--- src/rtl/wb_port_arbiter.sv ---
// wb_port_arbiter
// Round-robin arbiter for the single register-file write port. Channel A
// carries ALU results and channel B carries load results. One transfer is
// accepted per cycle through valid/ready. The winning destination and data
// are registered onto the write port one cycle later. Writes to register 0
// are accepted and counted, but wr_en stays low for them.
//
// Ports:
//   clk, rst_n               clock, asynchronous active-low reset
//   a_valid/a_addr/a_data    channel A (ALU) request; a_ready accepts it
//   b_valid/b_addr/b_data    channel B (load) request; b_ready accepts it
//   stall                    write port busy, no grant while high
//   clr_cnt                  synchronous clear of both transfer counters
//   sel                      registered write-back MUX select (0 = A, 1 = B)
//   wr_en/wr_addr/wr_data    registered register-file write port
//   cnt_a/cnt_b              saturating per-channel transfer counters
module wb_port_arbiter #(
  parameter int unsigned WIDTH = 32,
  parameter int unsigned AW    = 5
) (
  input  logic             clk,
  input  logic             rst_n,
  input  logic             a_valid,
  input  logic [AW-1:0]    a_addr,
  input  logic [WIDTH-1:0] a_data,
  output logic             a_ready,
  input  logic             b_valid,
  input  logic [AW-1:0]    b_addr,
  input  logic [WIDTH-1:0] b_data,
  output logic             b_ready,
  input  logic             stall,
  input  logic             clr_cnt,
  output logic             sel,
  output logic             wr_en,
  output logic [AW-1:0]    wr_addr,
  output logic [WIDTH-1:0] wr_data,
  output logic [15:0]      cnt_a,
  output logic [15:0]      cnt_b
);

  typedef enum logic {
    PRI_A = 1'b0,
    PRI_B = 1'b1
  } pri_e;

  pri_e             pri_q, pri_d;
  logic             sel_q, sel_d;
  logic             wr_en_q, wr_en_d;
  logic [AW-1:0]    wr_addr_q, wr_addr_d;
  logic [WIDTH-1:0] wr_data_q, wr_data_d;
  logic [15:0]      cnt_a_q, cnt_a_d;
  logic [15:0]      cnt_b_q, cnt_b_d;

  logic grant_a, grant_b;
  logic xfer_a, xfer_b;

  // Grants depend only on valids and priority, never on the readys.
  assign grant_a = a_valid & (~b_valid | (pri_q == PRI_A));
  assign grant_b = b_valid & (~a_valid | (pri_q == PRI_B));

  // rst_n gates the readys so nothing is accepted while reset is held.
  assign a_ready = grant_a & ~stall & rst_n;
  assign b_ready = grant_b & ~stall & rst_n;

  assign xfer_a = a_valid & a_ready;
  assign xfer_b = b_valid & b_ready;

  always_comb begin
    pri_d     = pri_q;
    sel_d     = sel_q;
    wr_en_d   = 1'b0;
    wr_addr_d = wr_addr_q;
    wr_data_d = wr_data_q;
    cnt_a_d   = cnt_a_q;
    cnt_b_d   = cnt_b_q;

    // Data of the losing or idle channel is never selected, so X on a
    // non-valid channel cannot reach the port.
    if (xfer_a) begin
      pri_d     = PRI_B;
      sel_d     = 1'b0;
      wr_addr_d = a_addr;
      wr_data_d = a_data;
      wr_en_d   = (a_addr != '0);
    end else if (xfer_b) begin
      pri_d     = PRI_A;
      sel_d     = 1'b1;
      wr_addr_d = b_addr;
      wr_data_d = b_data;
      wr_en_d   = (b_addr != '0);
    end

    if (clr_cnt) begin
      cnt_a_d = '0;
      cnt_b_d = '0;
    end else begin
      if (xfer_a && (cnt_a_q != '1)) cnt_a_d = cnt_a_q + 16'd1;
      if (xfer_b && (cnt_b_q != '1)) cnt_b_d = cnt_b_q + 16'd1;
    end
  end

  always_ff @(posedge clk or negedge rst_n) begin
    if (!rst_n) begin
      pri_q     <= PRI_A;
      sel_q     <= 1'b0;
      wr_en_q   <= 1'b0;
      wr_addr_q <= '0;
      wr_data_q <= '0;
      cnt_a_q   <= '0;
      cnt_b_q   <= '0;
    end else begin
      pri_q     <= pri_d;
      sel_q     <= sel_d;
      wr_en_q   <= wr_en_d;
      wr_addr_q <= wr_addr_d;
      wr_data_q <= wr_data_d;
      cnt_a_q   <= cnt_a_d;
      cnt_b_q   <= cnt_b_d;
    end
  end

  assign sel     = sel_q;
  assign wr_en   = wr_en_q;
  assign wr_addr = wr_addr_q;
  assign wr_data = wr_data_q;
  assign cnt_a   = cnt_a_q;
  assign cnt_b   = cnt_b_q;

endmodule

--- config.mk ---
export PLATFORM = asap7
export DESIGN_NAME = wb_port_arbiter
export DESIGN_NICKNAME = d
export VERILOG_FILES = /design/src/rtl/wb_port_arbiter.sv
export SDC_FILE = /design/constraint.sdc
export NUM_CORES = 1
export LEC_CHECK = 0
export BUFFER_PORTS_ARGS = -buffer_cell BUFx2_ASAP7_75t_R
export CORE_UTILIZATION = 34
export CORNER = BC
export DETAILED_ROUTE_END_ITERATION = 16
export PLACE_DENSITY = 0.7
export SLEW_MARGIN = 20
export SYNTH_ARGS = -nofsm -noshare
export SYNTH_HDL_FRONTEND = slang
export SYNTH_SLANG_ARGS = --single-unit
--- constraint.sdc ---
# times in ps, capacitances in fF
create_clock -name clk -period 560 [get_ports clk]
set_clock_uncertainty 5 [all_clocks]
set_input_delay 28 -clock clk [delete_from_list [all_inputs] [get_ports clk]]
set_output_delay 28 -clock clk [all_outputs]
set_load 0.5 [all_outputs]
==> results of run 1 <==
==> through the flow <==
step           cell area, um^2  power, mW
5_1_grt                   80.1      0.511
2_1_floorplan             59.0      0.277
6_report                  80.1      0.494
3_3_place_gp              71.6      0.331
4_1_cts                   79.8      0.493
3_5_place_dp              71.6      0.333
==> cell type report <==
class,instances,share of cell area
repair buffers,250,0.228
clock buffers,12,0.0155
tie cells,72,0.0393
well taps,94,0.0342
clock inverters,4,0.00437
inverters,82,0.0448
multi-input cells,206,0.294
flip-flops and latches,72,0.341
==> sequential cells by signal (all words and copies together), names as in the netlist <==
register,count
wr_addr,5
pri_q,1
wr_data,32
wr_en,1
sel,1
cnt_b,16
cnt_a,16
==> layer usage <==
metal | GRT usage | share of wire | vias to the layer above
M6 | 0 | 0 | 0
M4 | 0.0217 | 0.11 | 84
M2 | 0.185 | 0.36 | 2637
M7 | 0 | 0 | -
M5 | 0.0361 | 0.054 | 0
M3 | 0.159 | 0.47 | 373
M1 | - | - | 1855
==> layout by cell type (no fill, tap or decap), types with 2 or more instances in the layout <==
cell,n
AND2x2_ASAP7_75t_R,7
AND3x1_ASAP7_75t_R,13
AND4x1_ASAP7_75t_R,2
AND5x1_ASAP7_75t_R,4
AO211x2_ASAP7_75t_R,2
AO21x1_ASAP7_75t_R,11
AO221x1_ASAP7_75t_R,37
AO31x2_ASAP7_75t_R,2
AOI211x1_ASAP7_75t_R,6
AOI21x1_ASAP7_75t_R,3
BUFx2_ASAP7_75t_R,250
BUFx3_ASAP7_75t_R,2
BUFx4_ASAP7_75t_R,9
DFFASRHQNx1_ASAP7_75t_R,72
INVx1_ASAP7_75t_R,82
INVx3_ASAP7_75t_R,2
INVx5_ASAP7_75t_R,2
NAND2x1_ASAP7_75t_R,8
NOR2x1_ASAP7_75t_R,46
NOR3x1_ASAP7_75t_R,4
OA211x2_ASAP7_75t_R,4
OA21x2_ASAP7_75t_R,14
OR2x2_ASAP7_75t_R,2
OR3x1_ASAP7_75t_R,8
OR4x1_ASAP7_75t_R,10
OR4x2_ASAP7_75t_R,3
OR5x1_ASAP7_75t_R,5
TIEHIx1_ASAP7_75t_R,72
XNOR2x2_ASAP7_75t_R,6
==> cells by family (layout without fill, tap and decap cells) <==
kind of cell | after synthesis | count (layout)
buffers and inverters | 101 | 348
AND/OR/NAND/NOR | 117 | 117
other | 1 | 72
XOR/XNOR | 6 | 6
AO/OA/AOI/OAI | 83 | 83
flip-flops | 72 | 72
==> where the power goes <==
group	internal, mW	total, mW	switching [mW]	leakage, nW
combinational	0.102	0.167	0.0655	26.2
clock	0.0555	0.127	0.0718	1.19
sequential	0.177	0.199	0.0218	7.82
==> how the worst min path moves through the flow <==
stage                             end  startpoint  slack [ps]
after floorplan              cnt_a[0]       rst_n           6
after global placement      cnt_b[15]   cnt_b[15]          37
after detailed placement    cnt_b[15]   cnt_b[15]          37
after CTS                 wr_data[17]  a_data[17]         0.6
after global routing      wr_data[23]  a_data[23]         0.6
final                     wr_data[15]  a_data[15]           3
==> what timing repair did <==
item | 4_1_cts | 5_1_grt
endpoints found under the hold margin | 70 | 5
hold buffers | 91 | 5
setup buffers | 0 | 0
resized for setup | 0 | 0
==> worst max-delay path, delay by kind of cell <==
family | cells | cell delay [ps]
buffers and inverters | 4 | 158
AND/OR/NAND/NOR | 1 | 44
AO/OA/AOI/OAI | 1 | 64
==> impl_table.tex, run 1 <==
\begin{tabular}{lr}
\hline
Metric & Value \\
\hline
\multicolumn{2}{l}{\textbf{Critical path}} \\
Launch instance of the worst register-to-register path & cnt\_a[0] \\
Endpoint of the most critical register-to-register path & cnt\_a[13] \\
Highest cell delay on the worst timing path & 68 ps \\
Arrival time at the worst endpoint & 309 ps \\
Dominant cell type by count on the critical path & BUFx2\_ASAP7\_75t\_R \\
Data required time of the critical path & 527 ps \\
Crit path from & rst\_n \\
Worst-path maximum fanout & 37 \\
Flop2flop setup slack & 268 ps \\
Worst setup endpoint & a\_ready \\
Cell type of the slowest stage on the worst timing path & INVx1\_ASAP7\_75t\_R \\
Cell-by-cell trace of the critical path & BUFx2, BUFx2, OA211x2, NAND2x1, INVx1, BUFx2 \\
Reg2Reg Depth & 5 \\
Worst Setup Path Type & primary input to primary output \\
Endpoint class of the critical path & primary output \\
Critical Path Source Type & primary input \\
\multicolumn{2}{l}{\textbf{Min path}} \\
Classification of the worst-slack hold path & primary input to flip-flop \\
Cell depth of the worst min-delay path & 3 \\
\multicolumn{2}{l}{\textbf{Timing}} \\
Final setup violation count & 0 \\
Final TNS setup & 0 ps \\
Final worst path period need & 342 ps \\
WHS & 3.09 ps \\
Fmax achieved & 2920 MHz \\
Setup repair after global routing missed its margin & no \\
Number of max-slew violations in the final report & 0 \\
Final Cycle Share & 0.611 \\
Final worst setup slack & 218 ps \\
Measured slew at the worst slew-check pin & 246 ps \\
Worst-case headroom to the max-slew limit & 0.233 \\
Hold violation total from the final report & 0 \\
\multicolumn{2}{l}{\textbf{CTS}} \\
Largest buffer count on any clock path & 2 \\
TritonCTS clock tree & built \\
Number of buffers added by the clock tree synthesis step & 9 \\
Clk Latency, worst-skew pair & 48 ps \\
Clock transition at the registers of the reported paths & 18 ps \\
Number of clock sinks & 72 \\
H-tree depth & 3 \\
Root buf cell & BUFx4\_ASAP7\_75t\_R \\
\multicolumn{2}{l}{\textbf{GRT}} \\
Via count of the first global-routing pass & 4794 \\
Wire length of the first global-routing pass & 2350 um \\
Largest net degree at the start of global routing & 58 \\
Leftover overflow at the end of global routing & 0 \\
GR Util All Layers & 0.0818 \\
\multicolumn{2}{l}{\textbf{Placement}} \\
Global placement routability congestion & 0.566 \\
Worst slack at placement & 235 ps \\
Post-DP HPWL & 1050 um \\
Placed cells & 680 \\
Number of port buffers & 152 \\
\multicolumn{2}{l}{\textbf{Yosys}} \\
Sequential area share after synthesis & 0.488 \\
Flops \& latches, synth & 72 \\
Fraction of post-synthesis cell area in the top cell type by area & 0.488 \\
Commonest cells in the netlist & INVx1\_ASAP7\_75t\_R, DFFASRHQNx1\_ASAP7\_75t\_R, NOR2x1\_ASAP7\_75t\_R \\
Yosys warning total & 1 \\
Cell Area, Synth & 55.9 um\^{}2 \\
Count of mapped cells out of synthesis & 380 \\
Proportion of synthesized flip-flops having asynchronous set or reset & 1.00 \\
Dominant cell by count in the synthesized netlist & INVx1\_ASAP7\_75t\_R \\
Synth area leaders & DFFASRHQNx1\_ASAP7\_75t\_R, AO221x1\_ASAP7\_75t\_R, NOR2x1\_ASAP7\_75t\_R, INVx1\_ASAP7\_75t\_R, OA21x2\_ASAP7\_75t\_R \\
Fraction of the mapped netlist area in compound gates & 0.200 \\
Adder-cell area share of the yosys netlist & 0 \\
Leading area contributor after synthesis & DFFASRHQNx1\_ASAP7\_75t\_R \\
Count of cell types in the netlist & 35 \\
Fraction of the mapped netlist area in simple logic gates & 0.204 \\
Synthesized area divided by synthesized cell count & 0.147 um\^{}2 \\
Largest family of logic cells by synthesized area & simple AND/OR/NAND/NOR gates \\
Xor-xnor portion of the synthesized cell area & 0.0172 \\
Most used DFF post-synth & DFFASRHQNx1\_ASAP7\_75t\_R \\
\multicolumn{2}{l}{\textbf{Drt}} \\
Pre-antenna DRT Iters & 4 \\
Mean number of vias per cell & 6.25 \\
DRC violations left & 0 \\
First DRT Iteration DRCs & 174 \\
Antenna-violating nets left & 0 \\
Total wire length & 1490 um \\
Length of routed M3 wiring & 702 um \\
Routed length per placed instance & 1.88 um \\
Vias & 4949 \\
M2 wire length & 542 um \\
Routed wl M4 & 163 um \\
\multicolumn{2}{l}{\textbf{Final layout}} \\
Number of standard cells in the final layout excluding fillers & 792 \\
Post-synthesis to final-layout area growth & 43.3\% \\
Share of post-route cells with drive strength above 1 & 0.446 \\
Area of the multi-input gates & 23.5 um\^{}2 \\
\# diodes & 0 \\
Number of inserted filler cells in the final layout & 800 \\
Net count of the finished layout & 773 \\
Final Core Density & 0.496 \\
Register Area & 27.3 um\^{}2 \\
\multicolumn{2}{l}{\textbf{Floorplanning}} \\
Die X-Extent & 14.8 um \\
Die Height & 14.8 um \\
Cell Rows & 47 \\
Core Region & 162 um\^{}2 \\
Initial standard-cell utilization of the core & 0.346 \\
Area of the die & 220 um\^{}2 \\
Boundary pin count & 153 \\
\multicolumn{2}{l}{\textbf{Pwr}} \\
Static leakage power & 35.2 nW \\
Peak supply drop & 1540 uV \\
Pwr/cell area & 6160 nW/um\^{}2 \\
\multicolumn{2}{l}{\textbf{Job}} \\
Max cap viols & 0 \\
\multicolumn{2}{l}{\textbf{Run status}} \\
Status & finished, final reports clean \\
\hline
\end{tabular}
(Power assumes the default switching activity.)
==> run 2, diff against run 1 <==
==> constraint.sdc (replaced) <==
# times in ps, capacitances in fF
create_clock -name clk -period 342 [get_ports clk]
set_clock_uncertainty 5 [all_clocks]
set_input_delay 17.1 -clock clk [delete_from_list [all_inputs] [get_ports clk]]
set_output_delay 17.1 -clock clk [all_outputs]
set_load 0.5 [all_outputs]
==> run 2 against run 1 <==
Against the previous run: clock power increased by 91%; via count increased by 9.6%; global-route usage increased by 0.68 points; power increased by 75%; die area unchanged; register-to-register slack got worse by 210 ps; critical path depth decreased by 2; utilization increased by 2.9 points; clock-buffer cell count increased by 2; hold slack improved by 1.4 ps; non-clock buffer count increased by 61; wire length increased by 11%; critical endpoint unchanged.
==> impl_table.tex, run 2 (synthesis results as in run 1) <==
\begin{tabular}{lr}
\hline
Metric & Value \\
\hline
\multicolumn{2}{l}{\textbf{Min path}} \\
WHS Endpoint & wr\_data[15] \\
Classification of the worst-slack hold path & primary input to flip-flop \\
Cell depth of the worst min-delay path & 4 (+1) \\
Worst hold path startpoint & a\_data[15] \\
\multicolumn{2}{l}{\textbf{CTS}} \\
Number of clock sinks & 72 (unchanged) \\
Clock transition at the registers of the reported paths & 17 ps (about the same) \\
Number of gates given a new drive strength after cts & 0 (unchanged) \\
Root buf cell & BUFx4\_ASAP7\_75t\_R \\
Clk Latency, worst-skew pair & 47 ps (about the same) \\
Number of buffers added by the clock tree synthesis step & 9 (unchanged) \\
H-tree depth & 3 (unchanged) \\
Largest buffer count on any clock path & 2 (unchanged) \\
TritonCTS clock tree & built \\
\multicolumn{2}{l}{\textbf{Timing}} \\
Number of max-slew violations in the final report & 0 (unchanged) \\
Worst-case headroom to the max-slew limit & 0.489 (+0.256) \\
Final worst path period need & 314 ps \\
WHS & 4.50 ps (+1.41 ps) \\
Final TNS setup & 0 ps (unchanged) \\
Hold violation total from the final report & 0 (unchanged) \\
Final setup violation count & 0 (unchanged) \\
Fmax achieved & 3180 MHz \\
Setup repair after global routing missed its margin & no \\
Measured slew at the worst slew-check pin & 164 ps (-82.0 ps) \\
Final Cycle Share & 0.919 \\
\multicolumn{2}{l}{\textbf{GRT}} \\
Via count of the first global-routing pass & 5154 (+7.5\%) \\
Leftover overflow at the end of global routing & 0 (unchanged) \\
Wire length of the first global-routing pass & 2540 um (+8.3\%) \\
GR Util All Layers & 0.0886 (+0.00683) \\
Largest net degree at the start of global routing & 50 (-14\%) \\
\multicolumn{2}{l}{\textbf{Floorplanning}} \\
Cell Rows & 47 (unchanged) \\
Initial standard-cell utilization of the core & 0.346 (unchanged) \\
Die X-Extent & 14.8 um (unchanged) \\
Die Height & 14.8 um (unchanged) \\
Area of the die & 220 um\^{}2 (unchanged) \\
Core Region & 162 um\^{}2 (unchanged) \\
Boundary pin count & 153 (unchanged) \\
\multicolumn{2}{l}{\textbf{Placement}} \\
Global placement routability congestion & 0.557 (-1.6\%) \\
Placed cells & 683 (+0.44\%) \\
Number of port buffers & 152 (unchanged) \\
Post-DP HPWL & 1060 um (+0.80\%) \\
\multicolumn{2}{l}{\textbf{Pwr}} \\
Pwr/cell area & 10200 nW/um\^{}2 (+65\%) \\
Post-layout power & 0.862 mW (+75\%) \\
Peak supply drop & 2460 uV (+59\%) \\
Static leakage power & 38.3 nW (+8.8\%) \\
\multicolumn{2}{l}{\textbf{Final layout}} \\
Number of inserted filler cells in the final layout & 772 (-3.5\%) \\
Most common cell after layout, fill and taps aside & BUFx2\_ASAP7\_75t\_R \\
Net count of the finished layout & 834 (+7.9\%) \\
Share of post-route cells with drive strength above 1 & 0.489 (+0.0439) \\
Final Core Density & 0.525 (+0.0294) \\
Register Area & 27.3 um\^{}2 (unchanged) \\
Number of standard cells in the final layout excluding fillers & 852 (+7.6\%) \\
\# diodes & 0 (unchanged) \\
Number of flip-flops in the largest register & 32 (unchanged) \\
Area of the multi-input gates & 23.5 um\^{}2 (unchanged) \\
Post-synthesis to final-layout area growth & 51.8\% \\
Commonest cells after routing, fill and taps aside & BUFx2\_ASAP7\_75t\_R, INVx1\_ASAP7\_75t\_R, DFFASRHQNx1\_ASAP7\_75t\_R, TIEHIx1\_ASAP7\_75t\_R, NOR2x1\_ASAP7\_75t\_R \\
\multicolumn{2}{l}{\textbf{Critical path}} \\
Launch instance of the worst register-to-register path & pri\_q \\
Endpoint class of the critical path & primary output \\
Endpoint of the most critical register-to-register path & wr\_data[8] \\
Critical Path Source Type & flip-flop \\
Worst Setup Path Type & flip-flop to primary output \\
Arrival time at the worst endpoint & 292 ps (-17 ps) \\
Data required time of the critical path & 320 ps (-207 ps) \\
Flop2flop setup slack & 62 ps (-206 ps) \\
Worst-path maximum fanout & 29 (-22\%) \\
Reg2Reg Depth & 5 (unchanged) \\
\multicolumn{2}{l}{\textbf{Drt}} \\
First DRT Iteration DRCs & 197 (+13\%) \\
Antenna-violating nets left & 0 (unchanged) \\
Vias & 5425 (+9.6\%) \\
Mean number of vias per cell & 6.37 (+1.9\%) \\
Total wire length & 1650 um (+11\%) \\
DRC violations left & 0 (unchanged) \\
Pre-antenna DRT Iters & 5 (+1) \\
Routed length per placed instance & 1.94 um (+3.2\%) \\
Length of routed M3 wiring & 788 um (+12\%) \\
Routed wl M4 & 205 um (+26\%) \\
M2 wire length & 576 um (+6.3\%) \\
\multicolumn{2}{l}{\textbf{Run status}} \\
Status & finished, final reports clean \\
\multicolumn{2}{l}{\textbf{Job}} \\
Max cap viols & 0 (unchanged) \\
\hline
\end{tabular}
## run 2: cell types whose count changed in the layout (fill, tap and decap cells not counted)
cell	before	now
INVx5_ASAP7_75t_R	2	0
BUFx2_ASAP7_75t_R	250	308
BUFx8_ASAP7_75t_R	1	0
BUFx12_ASAP7_75t_R	0	3
INVx4_ASAP7_75t_R	0	1
BUFx3_ASAP7_75t_R	2	5
INVx3_ASAP7_75t_R	2	0
## run 2: cell type report
cell class                      instances  share of cell area
Tie cell                               72              0.0371
Clock buffer                           14              0.0208
Timing Repair Buffer                  311               0.268
Tap cell                               94              0.0323
Inverter                               82              0.0422
Multi-Input combinational cell        206               0.277
Clock inverter                          1             0.00103
Sequential cell                        72               0.321
## run 2: per-layer routing
layer	up-vias	track usage	part of all wire
M6	0	0	0
M5	0	0.0314	0.049
M1	1976	-	-
M7	-	0	0
M4	94	0.0289	0.12
M3	487	0.175	0.48
M2	2868	0.199	0.35
## run 2: worst max path at each step
stage	from	end	slack [ps]	cells after the start
5_1_grt	pri_q	a_ready	11	4
6_report	pri_q	a_ready	28	4
3_5_place_dp	pri_q	a_ready	80	4
3_3_place_gp	pri_q	a_ready	87	4
2_1_floorplan	cnt_a[0]	cnt_a[13]	109	6
4_1_cts	pri_q	a_ready	28	4
## run 2: critical path: stages, from the launching register on
cell,delay [ps]
DFFASRHQNx1_ASAP7_75t_R,54
OA211x2_ASAP7_75t_R,39
NAND2x1_ASAP7_75t_R,43
INVx1_ASAP7_75t_R,70
BUFx2_ASAP7_75t_R,33
## run 2: per-stage QoR
step	setup WS, ps	instance area [um^2]
6_report	27.5	84.9
5_1_grt	11.0	84.9
4_1_cts	27.6	83.9
3_5_place_dp	80.4	71.8
2_1_floorplan	109	59.0
3_3_place_gp	87.1	71.8
## run 2: where the power goes
part	total [mW]	switching, mW	internal, mW
registers	0.327	0.0367	0.290
logic	0.293	0.116	0.177
clock network	0.242	0.111	0.131
total	0.862	0.264	0.598
## run 2: what timing repair did
action,4_1_cts,5_1_grt
setup buffers,0,0
hold buffers,140,14
endpoints found under the hold margin,73,14
==> run 3, diff against run 2 <==
--- a/config.mk
+++ b/config.mk
@@ -5,11 +5,11 @@
 export SDC_FILE = /design/constraint.sdc
 export NUM_CORES = 1
 export LEC_CHECK = 0
-export BUFFER_PORTS_ARGS = -buffer_cell BUFx2_ASAP7_75t_R
-export CORE_UTILIZATION = 34
+export CORE_UTILIZATION = 43
 export CORNER = BC
 export DETAILED_ROUTE_END_ITERATION = 16
-export PLACE_DENSITY = 0.7
+export DONT_BUFFER_PORTS = 1
+export PLACE_DENSITY = 0.71
 export SLEW_MARGIN = 20
 export SYNTH_ARGS = -nofsm -noshare
 export SYNTH_HDL_FRONTEND = slang
==> run 3 against run 2 <==
Against the previous run: wire length is 5.3% lower; largest power group unchanged; final cell count is 14% lower; utilization is 8.8 points higher.
==> impl_table.tex, run 3 (synthesis results as in run 1) <==
\begin{tabular}{lr}
\hline
Metric & Value \\
\hline
\multicolumn{2}{l}{\textbf{Placement}} \\
Global placement routability congestion & 0.574 (+3.0\%) \\
Post-DP HPWL & 910 um (-14\%) \\
Number of port buffers & 0 (-100\%) \\
Placed cells & 517 (-24\%) \\
\multicolumn{2}{l}{\textbf{Floorplanning}} \\
Area of the die & 180 um\^{}2 (-18\%) \\
Boundary pin count & 153 (unchanged) \\
Die Height & 13.4 um (-9.6\%) \\
Core Region & 126 um\^{}2 (-22\%) \\
Die X-Extent & 13.4 um (-9.6\%) \\
Initial standard-cell utilization of the core & 0.445 (+0.0997) \\
Cell Rows & 41 (-13\%) \\
\multicolumn{2}{l}{\textbf{Drt}} \\
Routed length per placed instance & 2.13 um (+9.9\%) \\
Routed wl M4 & 217 um (+5.9\%) \\
Antenna-violating nets left & 0 (unchanged) \\
DRC violations left & 0 (unchanged) \\
M2 wire length & 488 um (-15\%) \\
Vias & 4942 (-8.9\%) \\
First DRT Iteration DRCs & 198 (+0.51\%) \\
Pre-antenna DRT Iters & 4 (-1) \\
Total wire length & 1570 um (-5.3\%) \\
Highest metal layer with signal wires & M5 \\
Mean number of vias per cell & 6.73 (+5.7\%) \\
Length of routed M3 wiring & 751 um (-4.7\%) \\
\multicolumn{2}{l}{\textbf{CTS}} \\
Number of clock sinks & 72 (unchanged) \\
TritonCTS clock tree & built \\
Clk Latency, worst-skew pair & 48 ps (about the same) \\
H-tree depth & 3 (unchanged) \\
Clock transition at the registers of the reported paths & 18 ps (+2 ps) \\
Largest buffer count on any clock path & 2 (unchanged) \\
Number of buffers added by the clock tree synthesis step & 9 (unchanged) \\
Setup repair bufs after CTS & 0 (unchanged) \\
Root buf cell & BUFx4\_ASAP7\_75t\_R \\
\multicolumn{2}{l}{\textbf{Run status}} \\
Status & finished, final reports clean \\
\multicolumn{2}{l}{\textbf{Critical path}} \\
Highest cell delay on the worst timing path & 72 ps (+3 ps) \\
Cell-by-cell trace of the critical path & OA211x2, NAND2x1, INVx1, AO221x1, BUFx2, BUFx2, BUFx2 \\
Worst-path maximum fanout & 29 (unchanged) \\
Dominant cell type by count on the critical path & BUFx2\_ASAP7\_75t\_R \\
Total number of cells along the worst setup path & 7 (+3) \\
Number of buffers and inverters on the critical path & 4 (+2) \\
Cell type of the slowest stage on the worst timing path & INVx1\_ASAP7\_75t\_R \\
Reg2Reg Depth & 7 (+2) \\
Endpoint class of the critical path & flip-flop \\
Data required time of the critical path & 372 ps (+52 ps) \\
Critical Path Source Type & flip-flop \\
Gate family responsible for the most delay along the worst path & buffers and inverters \\
Worst Setup Path Type & flip-flop to flip-flop \\
Arrival time at the worst endpoint & 338 ps (+46 ps) \\
\multicolumn{2}{l}{\textbf{Timing}} \\
Final Cycle Share & 0.903 (-0.0170) \\
Hold violation total from the final report & 0 (unchanged) \\
Setup repair after global routing missed its margin & no \\
WHS & 1.54 ps (-2.97 ps) \\
Measured slew at the worst slew-check pin & 144 ps (-19.4 ps) \\
Worst-case headroom to the max-slew limit & 0.549 (+0.0607) \\
Fmax achieved & 3240 MHz (+1.9\%) \\
Final TNS setup & 0 ps (unchanged) \\
Final setup violation count & 0 (unchanged) \\
Final worst path period need & 309 ps (-5.81 ps) \\
Number of max-slew violations in the final report & 0 (unchanged) \\
\multicolumn{2}{l}{\textbf{Final layout}} \\
Number of flip-flops in the largest register & 32 (unchanged) \\
Share of post-route cells with drive strength above 1 & 0.406 (-0.0830) \\
\# diodes & 0 (unchanged) \\
Most common cell after layout, fill and taps aside & BUFx2\_ASAP7\_75t\_R \\
Post-synthesis to final-layout area growth & 37.6\% \\
Net count of the finished layout & 727 (-13\%) \\
Commonest cells after routing, fill and taps aside & BUFx2\_ASAP7\_75t\_R, INVx1\_ASAP7\_75t\_R, DFFASRHQNx1\_ASAP7\_75t\_R, TIEHIx1\_ASAP7\_75t\_R, NOR2x1\_ASAP7\_75t\_R \\
Number of standard cells in the final layout excluding fillers & 734 (-14\%) \\
Final Core Density & 0.613 (+0.0878) \\
\multicolumn{2}{l}{\textbf{GRT}} \\
GR Util All Layers & 0.0941 (+0.00545) \\
Leftover overflow at the end of global routing & 0 (unchanged) \\
Wire length of the first global-routing pass & 2120 um (-17\%) \\
Largest net degree at the start of global routing & 73 (+46\%) \\
Via count of the first global-routing pass & 4159 (-19\%) \\
\multicolumn{2}{l}{\textbf{Pwr}} \\
Peak supply drop & 3130 uV (+27\%) \\
Static leakage power & 33.0 nW (-14\%) \\
Pwr/cell area & 11000 nW/um\^{}2 (+8.2\%) \\
\multicolumn{2}{l}{\textbf{Min path}} \\
Classification of the worst-slack hold path & primary input to flip-flop \\
Cell depth of the worst min-delay path & 4 (unchanged) \\
\multicolumn{2}{l}{\textbf{Job}} \\
Max cap viols & 0 (unchanged) \\
\hline
\end{tabular}
==> run 3: cell count changes in the layout (fill, tap and decap cells not counted) <==
cell / change
BUFx8_ASAP7_75t_R: +1
INVx4_ASAP7_75t_R: +1
BUFx2_ASAP7_75t_R: -109
INVx5_ASAP7_75t_R: +2
INVx3_ASAP7_75t_R: +2
BUFx3_ASAP7_75t_R: -2
BUFx16f_ASAP7_75t_R: +1
BUFx12f_ASAP7_75t_R: +1
BUFx12_ASAP7_75t_R: -3
==> run 3: metal layers <==
| layer | vias to the layer above | GRT usage |
|---|---|---|
| M3 | 474 | 0.179 |
| M7 | - | 0 |
| M2 | 2609 | 0.197 |
| M1 | 1763 | - |
| M5 | 0 | 0.0496 |
| M4 | 96 | 0.0406 |
| M6 | 0 | 0 |
==> run 3: area by class of cell <==
class,count,area (um^2)
fill,572,48.6
tap,82,2.39
tie,72,3.15
sequential,72,27.3
clock buffer,10,1.09
timing repair buffer,204,15.4
multi-input combinational,206,23.5
clock inverter,6,0.525
inverter,82,3.59
==> run 3: report_power, final <==
part	internal [mW]	switching [mW]
logic	0.186	0.119
clock network	0.0873	0.126
registers	0.290	0.0371
==> run 3: metrics by stage <==
stage,area [um^2],power [mW],setup slack [ps]
after floorplan,59.0,0.454,109
after global placement,60.2,0.465,90.6
after detailed placement,60.2,0.467,85.4
after CTS,69.7,0.763,48.0
after global routing,76.9,0.874,26.9
final,76.9,0.845,33.3
==> run 3: final timing paths <==
| check | to | startpoint | slack [ps] |
|---|---|---|---|
| worst max-delay path | wr_data[30] | pri_q | 33 |
| worst min-delay path | wr_data[31] | b_data[31] | 2 |
| worst max register to register | wr_data[30] | pri_q | 33 |
| worst min register to register | cnt_b[15] | cnt_b[15] | 37 |
| max in group asynchronous | wr_data[12] | rst_n | 284 |
| min in group asynchronous | wr_data[18] | rst_n | 14 |
==> run 3: timing repair <==
item,in CTS,in global routing
endpoints found under the hold margin,125,47
hold buffers,108,91
resized for setup,0,0
endpoints found under the setup margin,0,0
==> run 3: worst reg2reg max path, stage delays in order, from the launching register on <==
cell and delay (ps):
DFFASRHQNx1_ASAP7_75t_R 53, OA211x2_ASAP7_75t_R 38, NAND2x1_ASAP7_75t_R 38, INVx1_ASAP7_75t_R 73
AO221x1_ASAP7_75t_R 48, BUFx2_ASAP7_75t_R 14, BUFx2_ASAP7_75t_R 13, BUFx2_ASAP7_75t_R 13
